## config.mk

```make
export PLATFORM = asap7
export DESIGN_NAME = trigger_conditioner
export DESIGN_NICKNAME = d
export VERILOG_FILES = /design/src/rtl/trigger_conditioner.sv
export SDC_FILE = /design/constraint.sdc
export NUM_CORES = 1
export LEC_CHECK = 0
export ABC_AREA = 0
export BUFFER_PORTS_ARGS = -buffer_cell BUFx2_ASAP7_75t_R
export CORE_ASPECT_RATIO = 0.5
export CORE_MARGIN = 2
export CORE_UTILIZATION = 39
export CORNER = TC
export DETAILED_ROUTE_END_ITERATION = 7
export PLACE_DENSITY_LB_ADDON = 0.3
export SLEW_MARGIN = 20
export SYNTH_ARGS = -nofsm -noshare
export SYNTH_HDL_FRONTEND = slang
export SYNTH_SLANG_ARGS = --single-unit
```

## constraint.sdc

```tcl
# times in ps, capacitances in fF
create_clock -name clk -period 483 [get_ports clk]
set_input_delay 0 -clock clk [delete_from_list [all_inputs] [get_ports clk]]
set_output_delay 0 -clock clk [all_outputs]
set_load 5 [all_outputs]
```

## src/rtl/trigger_conditioner.sv

```systemverilog
// trigger_conditioner
// Conditions the raw, asynchronous target trigger pin into a clean single-cycle
// strobe for the glitch pulser. The chain is: synchroniser, glitch filter,
// selectable edge detect, Nth-edge counter and a post-fire holdoff window.
// All configuration inputs are expected to be static for the duration of a run.

module trigger_conditioner #(
  parameter int SYNC_STAGES   = 2,
  parameter int FILTER_WIDTH  = 8,
  parameter int HOLDOFF_WIDTH = 16
) (
  input  logic                     clk,
  input  logic                     rst,
  input  logic                     trigger_i,
  input  logic                     en_i,
  input  logic [1:0]               edge_sel_i,
  input  logic [FILTER_WIDTH-1:0]  filter_len_i,
  input  logic [7:0]               edge_count_i,
  input  logic [HOLDOFF_WIDTH-1:0] holdoff_i,
  output logic                     trigger_o,
  output logic                     level_o,
  output logic [7:0]               edge_cnt_o,
  output logic                     holdoff_o
);

  // Controller states. Any other encoding falls back to IDLE.
  typedef enum logic [1:0] {
    ST_IDLE    = 2'b00,
    ST_COUNT   = 2'b01,
    ST_HOLDOFF = 2'b10
  } state_t;

  // ---------------------------------------------------------------------------
  // Synchroniser
  // ---------------------------------------------------------------------------
  logic [SYNC_STAGES-1:0] sync_q;
  logic                   sync_out;

  // Shift the raw pin through SYNC_STAGES flops to resolve metastability.
  always_ff @(posedge clk) begin
    if (rst) begin
      sync_q <= '0;
    end else begin
      sync_q <= {sync_q[SYNC_STAGES-2:0], trigger_i};
    end
  end

  assign sync_out = sync_q[SYNC_STAGES-1];

  // ---------------------------------------------------------------------------
  // Glitch filter
  // ---------------------------------------------------------------------------
  // The filtered level only follows sync_out once it has disagreed with the
  // current filtered level for filter_len_i + 1 consecutive cycles. The >=
  // comparison means shrinking filter_len_i while a count is in progress can
  // never strand the counter above the threshold.
  logic                    filt;
  logic                    filt_d;
  logic [FILTER_WIDTH-1:0] mcnt;

  // Mismatch counter and filtered level; runs regardless of en_i or FSM state.
  always_ff @(posedge clk) begin
    if (rst) begin
      filt   <= 1'b0;
      filt_d <= 1'b0;
      mcnt   <= '0;
    end else begin
      filt_d <= filt;
      if (sync_out == filt) begin
        mcnt <= '0;
      end else if (mcnt >= filter_len_i) begin
        filt <= sync_out;
        mcnt <= '0;
      end else begin
        mcnt <= mcnt + 1'b1;
      end
    end
  end

  assign level_o = filt;

  // ---------------------------------------------------------------------------
  // Edge qualification
  // ---------------------------------------------------------------------------
  logic rise;
  logic fall;
  logic qual;

  assign rise = filt & ~filt_d;
  assign fall = ~filt & filt_d;
  assign qual = (edge_sel_i[0] & rise) | (edge_sel_i[1] & fall);

  // ---------------------------------------------------------------------------
  // Nth-edge counter and holdoff controller
  // ---------------------------------------------------------------------------
  state_t                   state;
  state_t                   state_n;
  logic [7:0]               ecnt;
  logic [7:0]               ecnt_n;
  logic [HOLDOFF_WIDTH-1:0] hcnt;
  logic [HOLDOFF_WIDTH-1:0] hcnt_n;
  logic                     trig_n;

  // An edge count of zero behaves as one so the block always fires eventually.
  logic [7:0] n_eff;
  logic [8:0] ecnt_inc;
  logic       nth_hit;

  assign n_eff    = (edge_count_i == 8'd0) ? 8'd1 : edge_count_i;
  assign ecnt_inc = {1'b0, ecnt} + 9'd1;
  assign nth_hit  = (ecnt_inc >= {1'b0, n_eff});

  // State, counters and the registered strobe.
  always_ff @(posedge clk) begin
    if (rst) begin
      state     <= ST_IDLE;
      ecnt      <= 8'd0;
      hcnt      <= '0;
      trigger_o <= 1'b0;
    end else begin
      state     <= state_n;
      ecnt      <= ecnt_n;
      hcnt      <= hcnt_n;
      trigger_o <= trig_n;
    end
  end

  // Next-state logic; dropping en_i wins over everything, including an edge.
  always_comb begin
    state_n = state;
    ecnt_n  = ecnt;
    hcnt_n  = hcnt;
    trig_n  = 1'b0;

    if (!en_i) begin
      state_n = ST_IDLE;
      ecnt_n  = 8'd0;
      hcnt_n  = '0;
    end else begin
      case (state)
        ST_IDLE: begin
          state_n = ST_COUNT;
          ecnt_n  = 8'd0;
          hcnt_n  = '0;
        end

        ST_COUNT: begin
          if (qual) begin
            if (nth_hit) begin
              trig_n  = 1'b1;
              ecnt_n  = 8'd0;
              hcnt_n  = '0;
              state_n = ST_HOLDOFF;
            end else if (ecnt != 8'hFF) begin
              ecnt_n = ecnt + 8'd1;
            end
          end
        end

        ST_HOLDOFF: begin
          if (hcnt == holdoff_i) begin
            state_n = ST_COUNT;
          end else begin
            hcnt_n = hcnt + 1'b1;
          end
        end

        default: begin
          state_n = ST_IDLE;
          ecnt_n  = 8'd0;
          hcnt_n  = '0;
        end
      endcase
    end
  end

  assign edge_cnt_o = ecnt;
  assign holdoff_o  = (state == ST_HOLDOFF);

endmodule

```

; Yosys cells after proc, flatten, opt, wreduce, memory -nomap -nowiden
; Index checks and enable logic that the tools add are counted.
[word_totals]
output_inout_bits = 11
input_bits = 38
word_cells = 59
reg_bits = 39
[op_classes]
add_sub_neg = 4
muxes = 14
n_eq_ne = 10
n_bitwise = 12
magnitude_cmp = 2
reduce_logical = 9
[ops]
columns = op, n
row1 = 16-bit 2-to-1 mux, 3
row2 = 8-bit 2-to-1 mux, 4
row3 = 16-bit one-hot mux with 2 select lines, 1
row4 = 16-bit by 1-bit adder with 16-bit output (second input constant), 1
row5 = 8-bit by 1-bit adder with 8-bit output (second input constant), 2
row6 = 16-bit equality test, 1
row7 = 8-bit one-hot mux with 2 select lines, 1
row8 = 8-bit by 1-bit adder with 9-bit output (second input constant), 1
row9 = 9-bit by 8-bit >= comparator with 1-bit output, 1
row10 = 3-bit AND reduction, 3
row11 = 8-bit >= comparator, 1
row12 = 8-bit zero test, 1
row13 = 8-bit != test (second input constant), 1
row14 = 1-bit NOT, 7
row15 = 2-bit 2-to-1 mux, 3
row16 = 2-bit != test (second input constant), 3
row17 = 2-bit one-hot mux with 3 select lines, 1
row18 = 1-bit bitwise AND, 4
row19 = 4-bit OR reduction, 1
row20 = 3-bit != test (second input constant), 1
row21 = 3-bit OR reduction, 1
row22 = 2-bit by 1-bit equality test with 1-bit output (second input constant), 1
row23 = 2-bit equality test (second input constant), 1
row24 = 2-bit zero test, 1
row25 = 6 further kinds, 6

; Longest topological paths before layout
; Gate-level depths: netlist of run 1.
[logic_depth]
word_depth = 6
ltp_mapped = 12
depth_no_buf = 9

; Worst setup path after synthesis of run 1
; No wires, ideal clock.
[synth_path]
kind = register to register
from = register ecnt[1] (netlist: edge_cnt_o[1])
to = register hcnt[15]
setup_time_ps = 5.7
n_path_buf = 3
slack_ps = 76.8
arrival_ps = 400.5
path_stages_with_launch = 13
path_cell_list = DFFHQNx1 -> BUFx2 -> OR5x1 -> BUFx3 -> NOR2x1 -> AND2x2 -> FAx1 -> AO221x1 -> OR3x1 -> AO21x1 -> AO21x1 -> BUFx3 -> AO21x2
[synth_via]
elab_chain_len = 4
[synth_lines]
columns = item, line
row1 = start: declaration, 98  ; logic [7:0] ecnt;
row2 = start signal: assignment, 122  ; ecnt <= ecnt_n;
row3 = 8-bit by 1-bit adder with 9-bit output, 110  ; assign ecnt_inc = {1'b0, ecnt} + 9'd1;
row4 = 9-bit by 8-bit >= comparator with 1-bit output, 111  ; assign nth_hit = (ecnt_inc >= {1'b0, n_eff});
row5 = 2-bit != test (no line), -
row6 = 3-bit AND reduction (no line), -
row7 = end signal: assignment, 123  ; hcnt <= hcnt_n;
row8 = end: declaration, 100  ; logic [HOLDOFF_WIDTH-1:0] hcnt;
; Every way passes these cells.
; A chain may end at the register's enable or synchronous reset.

; Final worst setup path of run 1
[layout_path]
from = register ecnt[3] (netlist: edge_cnt_o[3])
to = register hcnt[1]
; Same word-level chain as after synthesis.

==> summary.txt, run 1 <==
Place
  • Placed insts: 415
  • Post-detail-place hpwl: 670 um
  • PortBufs: 48
  • GP Congestion: 0.549
  • Worst slack at placement: 21.5 ps

Finish
  • Ratio of cells with drive above 1 in the final layout: 0.409
  • Antenna fix cells: 0
  • Number of nets in the layout: 419
  • Post-Layout Cell Count: 431
  • Area growth syn-to-layout: 13.7%

Synthesis
  • Total of flip-flops plus latches after synthesis: 39
  • Share of the yosys chip area belonging to registers: 0.284
  • Gate count after technology mapping: 329
  • Share of async-settable or async-resettable flops after synthesis: 0
  • Count of different cell masters after synthesis: 38
  • Share of Yosys cell area claimed by the top area cell type: 0.284
  • Synthesized area: 40.0 um2
  • Mapped Nets: 368
  • Most instantiated flip-flop cell in the synthesis netlist: DFFHQNx1_ASAP7_75t_R
  • Commonest cells in the netlist: DFFHQNx1_ASAP7_75t_R (39), INVx1_ASAP7_75t_R (39), AND3x1_ASAP7_75t_R (37)
  • Post-Syn Area per Cell: 0.122 um2
  • Largest area contributor in the netlist: DFFHQNx1_ASAP7_75t_R
  • Synth warnings: 1
  • Main area contributors after synthesis: DFFHQNx1_ASAP7_75t_R (28%), AND3x1_ASAP7_75t_R (8.1%), XOR2x2_ASAP7_75t_R (7.6%), AO21x1_ASAP7_75t_R (5.7%), AND2x2_ASAP7_75t_R (4.4%)

Floorplanning
  • Std-Cell Core Area: 96.2 um2
  • Rows: 25
  • Die ar.: 205 um2
  • Die Width: 18.3 um
  • Die height: 11.2 um
  • Number of I/O pins: 49
  • Initial core utilization: 0.416

Detailed routing
  • Mean routed wirelength per cell: 2.00 um
  • Vias after detailed routing: 3119
  • Number of design rule violations left after detail routing: 0
  • DRC marker count from the first detailed-route iteration: 99
  • Number of detailed-route iterations in the first pass: 4
  • Number of vias per cell after detailed routing: 7.24
  • Detailed-route wire length: 861 um
  • ANT nets after route: 0

Worst setup path
  • Cell with the most instances on the worst path: AND2x2_ASAP7_75t_R
  • Sequence of cells on the critical path: OR5x1 -> NOR2x1 -> AND2x2 -> FAx1 -> AO221x1 -> OA21x2 -> AND2x2 -> AO21x1 -> OA211x2
  • Data arrival time at the worst-slack endpoint: 502 ps
  • Critical path startpoint category: register
  • Number of buffers and inverters on the critical path: 0
  • CP max-delay cell: OR5x1_ASAP7_75t_R
  • CP Max Fanout: 16
  • WP data required: 528 ps
  • Crit path capture type: register
  • Classification of the worst setup path: reg -> reg
  • Category of cells accounting for the largest share of critical-path delay: compound AO/OA/AOI/OAI gates
  • Critical path's largest stage delay: 74 ps

Clock network
  • Buffer levels on the longest clock path: 2
  • Number of CTS-inserted buffers: 5
  • CTS-repair resized insts: 0
  • Clock transition time at the flip-flop clock pins of the worst setup and hold paths: 25 ps
  • Clock latency at the later pin of the worst-skew pair: 57 ps
  • TritonCTS clock tree: built
  • Root Driver: BUFx4_ASAP7_75t_R
  • Num Clock Sinks: 39
  • Hold buffer count at cts: 8
  • CTS HTree Levels: 2
  • Number of buffers inserted to repair setup after CTS: 0

Timing
  • Number of endpoints failing setup at the final stage: 0
  • Final hold vios: 0
  • Setup repair after global routing missed its margin: no
  • Ratio of final minimum period to clock period: 0.947
  • Setup Skew: 3.45 ps
  • Measured slew at the worst slew-check pin: 116 ps
  • Max frequency: 2190 MHz
  • Worst slew margin: 0.637
  • Post-layout min period: 457 ps
  • Final setup slack of the worst path: 25.8 ps
  • Max-slew violation count: 0
  • Summed negative setup slack over all endpoints: 0 ps

Global route
  • Pin count of the biggest net entering global routing: 28
  • First-pass GRT wire length: 1390 um
  • Vias in the first global route: 2920
  • Total GRT Usage: 0.0510
  • Remaining global-route overflow: 0

Hold path
  • Worst hold path type: in -> reg

Run
  • Max-capacitance violation count: 0

Pwr
  • Power per unit of standard cell area: 4080 nW/um2
  • Leakage component of the power: 41.9 nW
  • Overall power consumption: 186 uW
  • Worst voltage drop across the vdd grid: 1.50 mV

Status
  • Status: complete, no violations
[report_power, final]
part           internal [mW]  leakage, nW  total (mW)  switching (mW)
clock                 0.0320         1.12      0.0650          0.0330
sequential            0.0955         8.55      0.0962        0.000633
combinational         0.0123         32.2      0.0245          0.0122
[per-stage QoR]
| step | util | cell area (um2) | hold WS (ps) |
|---|---|---|---|
| 2_1_floorplan | - | 40.0 | -4.50 |
| 3_3_place_gp | 0.457 | 44.0 | 22.0 |
| 3_5_place_dp | 0.457 | 44.0 | 22.9 |
| 4_1_cts | 0.473 | 45.5 | 8.04 |
| 5_1_grt | 0.473 | 45.5 | 8.06 |
| 6_report | 0.473 | 45.5 | 9.23 |
[area by class of cell]
cell class,instances,area (um2)
clock buffer,7,0.831
clock inverter,1,0.0729
fill,507,50.7
inverter,39,1.71
multi-input combinational,235,25.6
sequential,39,11.4
tap,50,1.46
timing repair buffer,60,4.43
[cells in the final DEF (no fill, tap or decap), drive strengths merged]
master and count:
BUF 67, INV 40, DFFHQN 39, AND3 37, AO21 27, AND2 20
XOR2 19, AND4 14, OR2 13, NOR2 12, OA211 10, OA21 10
OR3 10, XNOR2 6, NAND2 6, AO32 6, OR4 5, AND5 5
AO221 4, OAI21 4, OR5 3, AO22 3, OAI22 3, AOI21 3
OA31 3, OA22 2, AOI22 2, MAJ 1, AOI211 1, AO33 1
NAND3 1, AO211 1, AO31 1, NOR3 1, FA 1
[metal layers]
layer | up-vias | track usage | routed length [um]
M5 | 0 | 0.0170 | 35
M2 | 1637 | 0.113 | 331
M4 | 37 | 0.0133 | 63
M1 | 1273 | - | -
M7 | - | 0 | 0
M3 | 172 | 0.103 | 431
M6 | 0 | 0 | 0
[kinds of logic after synthesis]
kind of cell    share of synthesized area
compound gates                      0.238
simple gates                        0.294
buf+inv                            0.0751
xor+xnor                            0.100
fa+ha+maj                         0.00838
flops                               0.284
[path summary, 6_finish.rpt]
path | start | endpoint | slack, ps | depth (start not counted)
hold reg to reg | sync_q[0]$_SDFF_PP0_ | sync_q[1]$_SDFF_PP0_ | 68 | 2
setup reg to reg | edge_cnt_o[3]$_SDFFE_PP0P_ | hcnt[1]$_SDFFE_PP0P_ | 26 | 9
hold / removal | filter_len_i[6] | level_o$_SDFFE_PP0P_ | 9 | 4
setup / recovery | edge_cnt_o[3]$_SDFFE_PP0P_ | hcnt[1]$_SDFFE_PP0P_ | 26 | 9
[worst register-to-register path, delay by kind of cell (launching register included)]
family	cells	stage delay (ps)
AOI/OAI and AO/OA	4	179
adders and majority gates	1	36
and+or+nand+nor	4	165
DFF	1	65
[registers in the layout, indices dropped and copies added (netlist names)]
signal      cells
state           2
edge_cnt_o      8
trigger_o       1
hcnt           16
mcnt            8
level_o         1
filt_d          1
sync_q          2
Power figures use the tool's default switching activity.
==> run 2, diff against run 1 <==
Settings changed: PLACE_DENSITY set to 0.59, PLACE_DENSITY_LB_ADDON 0.3 to unset.
==> run 2 against run 1 <==
  * Global-route usage is 0.070 points higher
  * Setup slack gained 8.2 ps
  * Critical path depth stayed put
  * Power down 2.3%
  * Clock power fell by 6.8%
  * Fmax grew 1.8%
  * Combinational power is essentially flat
  * Non-clock buffer count down 1
  * Sequential power about the same
  * Critical endpoint is now hcnt[12]$_SDFFE_PP0P_
  * Largest cell class unchanged
  * Largest power group unchanged
  * Highest routed layer unchanged
==> summary.txt, run 2 (synthesized netlist as in run 1, its figures left out) <==
Status
  • Status: complete, no violations

Global route
  • First-pass GRT wire length: 1410 um (+1.3%)
  • Total GRT Usage: 0.0517 (+0.000701)
  • Pin count of the biggest net entering global routing: 28 (unchanged)
  • Remaining global-route overflow: 0 (unchanged)
  • Vias in the first global route: 2961 (+1.4%)

Timing
  • Ratio of final minimum period to clock period: 0.930 (-0.0170)
  • Final setup slack of the worst path: 34.0 ps (+8.20 ps)
  • Number of endpoints failing setup at the final stage: 0 (unchanged)
  • Tightest hold margin: 10.4 ps (+1.17 ps)
  • Measured slew at the worst slew-check pin: 119 ps (+2.31 ps)
  • Max-slew violation count: 0 (unchanged)
  • Post-layout min period: 449 ps (-8.20 ps)
  • Max frequency: 2230 MHz (+1.8%)
  • Setup Skew: 3.25 ps (-0.198 ps)
  • Summed negative setup slack over all endpoints: 0 ps (unchanged)
  • Setup repair after global routing missed its margin: no
  • Worst slew margin: 0.630 (-0.00723)
  • Final hold vios: 0 (unchanged)

Pwr
  • Power Internal: 136 uW (-2.6%)
  • Overall power consumption: 181 uW (-2.3%)
  • Worst voltage drop across the vdd grid: 1.28 mV (-15%)
  • Sequential power share: 0.530 (+0.012)
  • Power per unit of standard cell area: 4000 nW/um2 (-1.9%)
  • Clock share of power: 0.334 (-0.016)
  • Part of the total power dissipated in combinational logic: 0.136 (+0.004)
  • Leakage component of the power: 41.5 nW (-0.92%)
  • Switching power as a share of total power: 0.250 (+0.00280)
  • Power dissipated by switching net loads: 45.3 uW (-1.1%)

Hold path
  • Sink of the worst hold path: level_o$_SDFFE_PP0P_
  • Worst hold path type: in -> reg
  • Hold path start: filter_len_i[6]
  • Depth of the worst hold-timing path: 4 (unchanged)

Detailed routing
  • Number of design rule violations left after detail routing: 0 (unchanged)
  • Sum of routed wire segments on M2: 365 um (+10%)
  • DR WL M4: 66 um (+4.8%)
  • Number of vias per cell after detailed routing: 7.40 (+2.3%)
  • Number of detailed-route iterations in the first pass: 3 (-1)
  • DRC marker count from the first detailed-route iteration: 79 (-20%)
  • M3 wire len: 415 um (-3.7%)
  • ANT nets after route: 0 (unchanged)
  • Mean routed wirelength per cell: 2.07 um (+3.6%)
  • Detailed-route wire length: 890 um (+3.4%)
  • Vias after detailed routing: 3184 (+2.1%)

Clock network
  • Buffer levels on the longest clock path: 2 (unchanged)
  • Root Driver: BUFx4_ASAP7_75t_R
  • CTS HTree Levels: 2 (unchanged)
  • Clock latency at the later pin of the worst-skew pair: 56 ps (about the same)
  • Clock transition time at the flip-flop clock pins of the worst setup and hold paths: 24 ps (about the same)
  • CTS-repair resized insts: 0 (unchanged)
  • Number of CTS-inserted buffers: 5 (unchanged)
  • Num Clock Sinks: 39 (unchanged)
  • TritonCTS clock tree: built

Worst setup path
  • Critical path startpoint category: register
  • CP Max Fanout: 16 (unchanged)
  • Reg-to-reg slack, setup: 34 ps (+8 ps)
  • Classification of the worst setup path: reg -> reg
  • Data arrival time at the worst-slack endpoint: 496 ps (-6 ps)
  • Crit path capture type: register
  • Origin of the critical flop-to-flop path: edge_cnt_o[2]$_SDFFE_PP0P_
  • WP data required: 530 ps (+2 ps)
  • FF-to-FF path depth: 9 (unchanged)
  • Reg2reg end: hcnt[12]$_SDFFE_PP0P_

Place
  • Placed insts: 414 (-0.24%)
  • Worst slack at placement: 33.7 ps (+12.2 ps)
  • Post-detail-place hpwl: 673 um (+0.45%)
  • PortBufs: 48 (unchanged)
  • GP Congestion: 0.529 (-3.6%)
  • Placed Instance Area: 43.9 um2 (-0.20%)

Floorplanning
  • Std-Cell Core Area: 96.2 um2 (unchanged)
  • Die ar.: 205 um2 (unchanged)
  • Die height: 11.2 um (unchanged)
  • Die Width: 18.3 um (unchanged)
  • Initial core utilization: 0.416 (unchanged)
  • Number of I/O pins: 49 (unchanged)
  • Rows: 25 (unchanged)

Run
  • Max-capacitance violation count: 0 (unchanged)

Finish
  • Antenna fix cells: 0 (unchanged)
  • Commonest non-fill, non-tap cell in the layout: BUFx2_ASAP7_75t_R
  • Utilization after layout: 0.471 (-0.00182)
  • Cell area after layout: 45.3 um2 (-0.38%)
  • Flip-flop count of the largest register, all copies and words added: 16 (unchanged)
  • Number of nets in the layout: 418 (-0.24%)
  • Most frequent cells in the layout: BUFx2_ASAP7_75t_R (57), INVx1_ASAP7_75t_R (39), DFFHQNx1_ASAP7_75t_R (39)
  • Post-Layout Cell Count: 430 (-0.23%)
  • Biggest register: hcnt
  • Area growth syn-to-layout: 13.3%
  • Ratio of cells with drive above 1 in the final layout: 0.408 (-0.00155)
-- run 2: cell types whose count changed in the layout (fill, tap and decap cells not counted), sizes merged --
cell  before  now
INV       40   39
-- run 2: worst max path at each step --
stage,from,to,slack (ps),cells after the start
after global routing,edge_cnt_o[2]$_SDFFE_PP0P_,hcnt[12]$_SDFFE_PP0P_,20,9
final,edge_cnt_o[2]$_SDFFE_PP0P_,hcnt[12]$_SDFFE_PP0P_,34,9
after global placement,edge_cnt_o[2]$_SDFFE_PP0P_,hcnt[12]$_SDFFE_PP0P_,41,9
after floorplan,edge_cnt_o[1]$_SDFFE_PP0P_,hcnt[15]$_SDFFE_PP0P_,77,12
after detailed placement,edge_cnt_o[2]$_SDFFE_PP0P_,hcnt[12]$_SDFFE_PP0P_,34,9
after CTS,edge_cnt_o[2]$_SDFFE_PP0P_,hcnt[12]$_SDFFE_PP0P_,36,9
-- run 2: critical path, cell delays in order, from the launching register on --
cell and delay [ps]:
DFFHQNx1_ASAP7_75t_R 76, OR5x1_ASAP7_75t_R 57, NOR2x1_ASAP7_75t_R 19, AND2x2_ASAP7_75t_R 28
FAx1_ASAP7_75t_R 35, AO221x1_ASAP7_75t_R 30, OA21x2_ASAP7_75t_R 31, AND2x2_ASAP7_75t_R 36
AO21x1_ASAP7_75t_R 71, AO211x2_ASAP7_75t_R 52
-- run 2: metal layers --
| layer | vias up | part of all wire | track usage |
|---|---|---|---|
| M1 | 1271 | - | - |
| M2 | 1723 | 0.41 | 0.115 |
| M3 | 157 | 0.47 | 0.100 |
| M4 | 33 | 0.074 | 0.0180 |
| M5 | 0 | 0.048 | 0.0168 |
| M6 | 0 | 0 | 0 |
| M7 | - | 0 | 0 |
-- run 2: area by class of cell --
class                   count  area (um2)
clock buffers               8       0.816
fillers                   507        50.9
inverters                  39        1.71
multi-input cells         235        25.6
flip-flops and latches     39        11.4
well taps                  50        1.46
repair buffers             59        4.34
-- run 2: power by group through the flow --
stage | clock (mW) | sequential [mW] | combinational, mW
2_1_floorplan | 0 | 0.100 | 0.0156
3_3_place_gp | 0 | 0.100 | 0.0233
3_5_place_dp | 0 | 0.100 | 0.0236
4_1_cts | 0.0612 | 0.0962 | 0.0247
5_1_grt | 0.0645 | 0.0962 | 0.0259
6_report | 0.0606 | 0.0962 | 0.0247
-- run 2: repair_timing --
item	CTS	global route
hold buffers	8	0
endpoints found under the hold margin	5	0
setup buffers	0	0
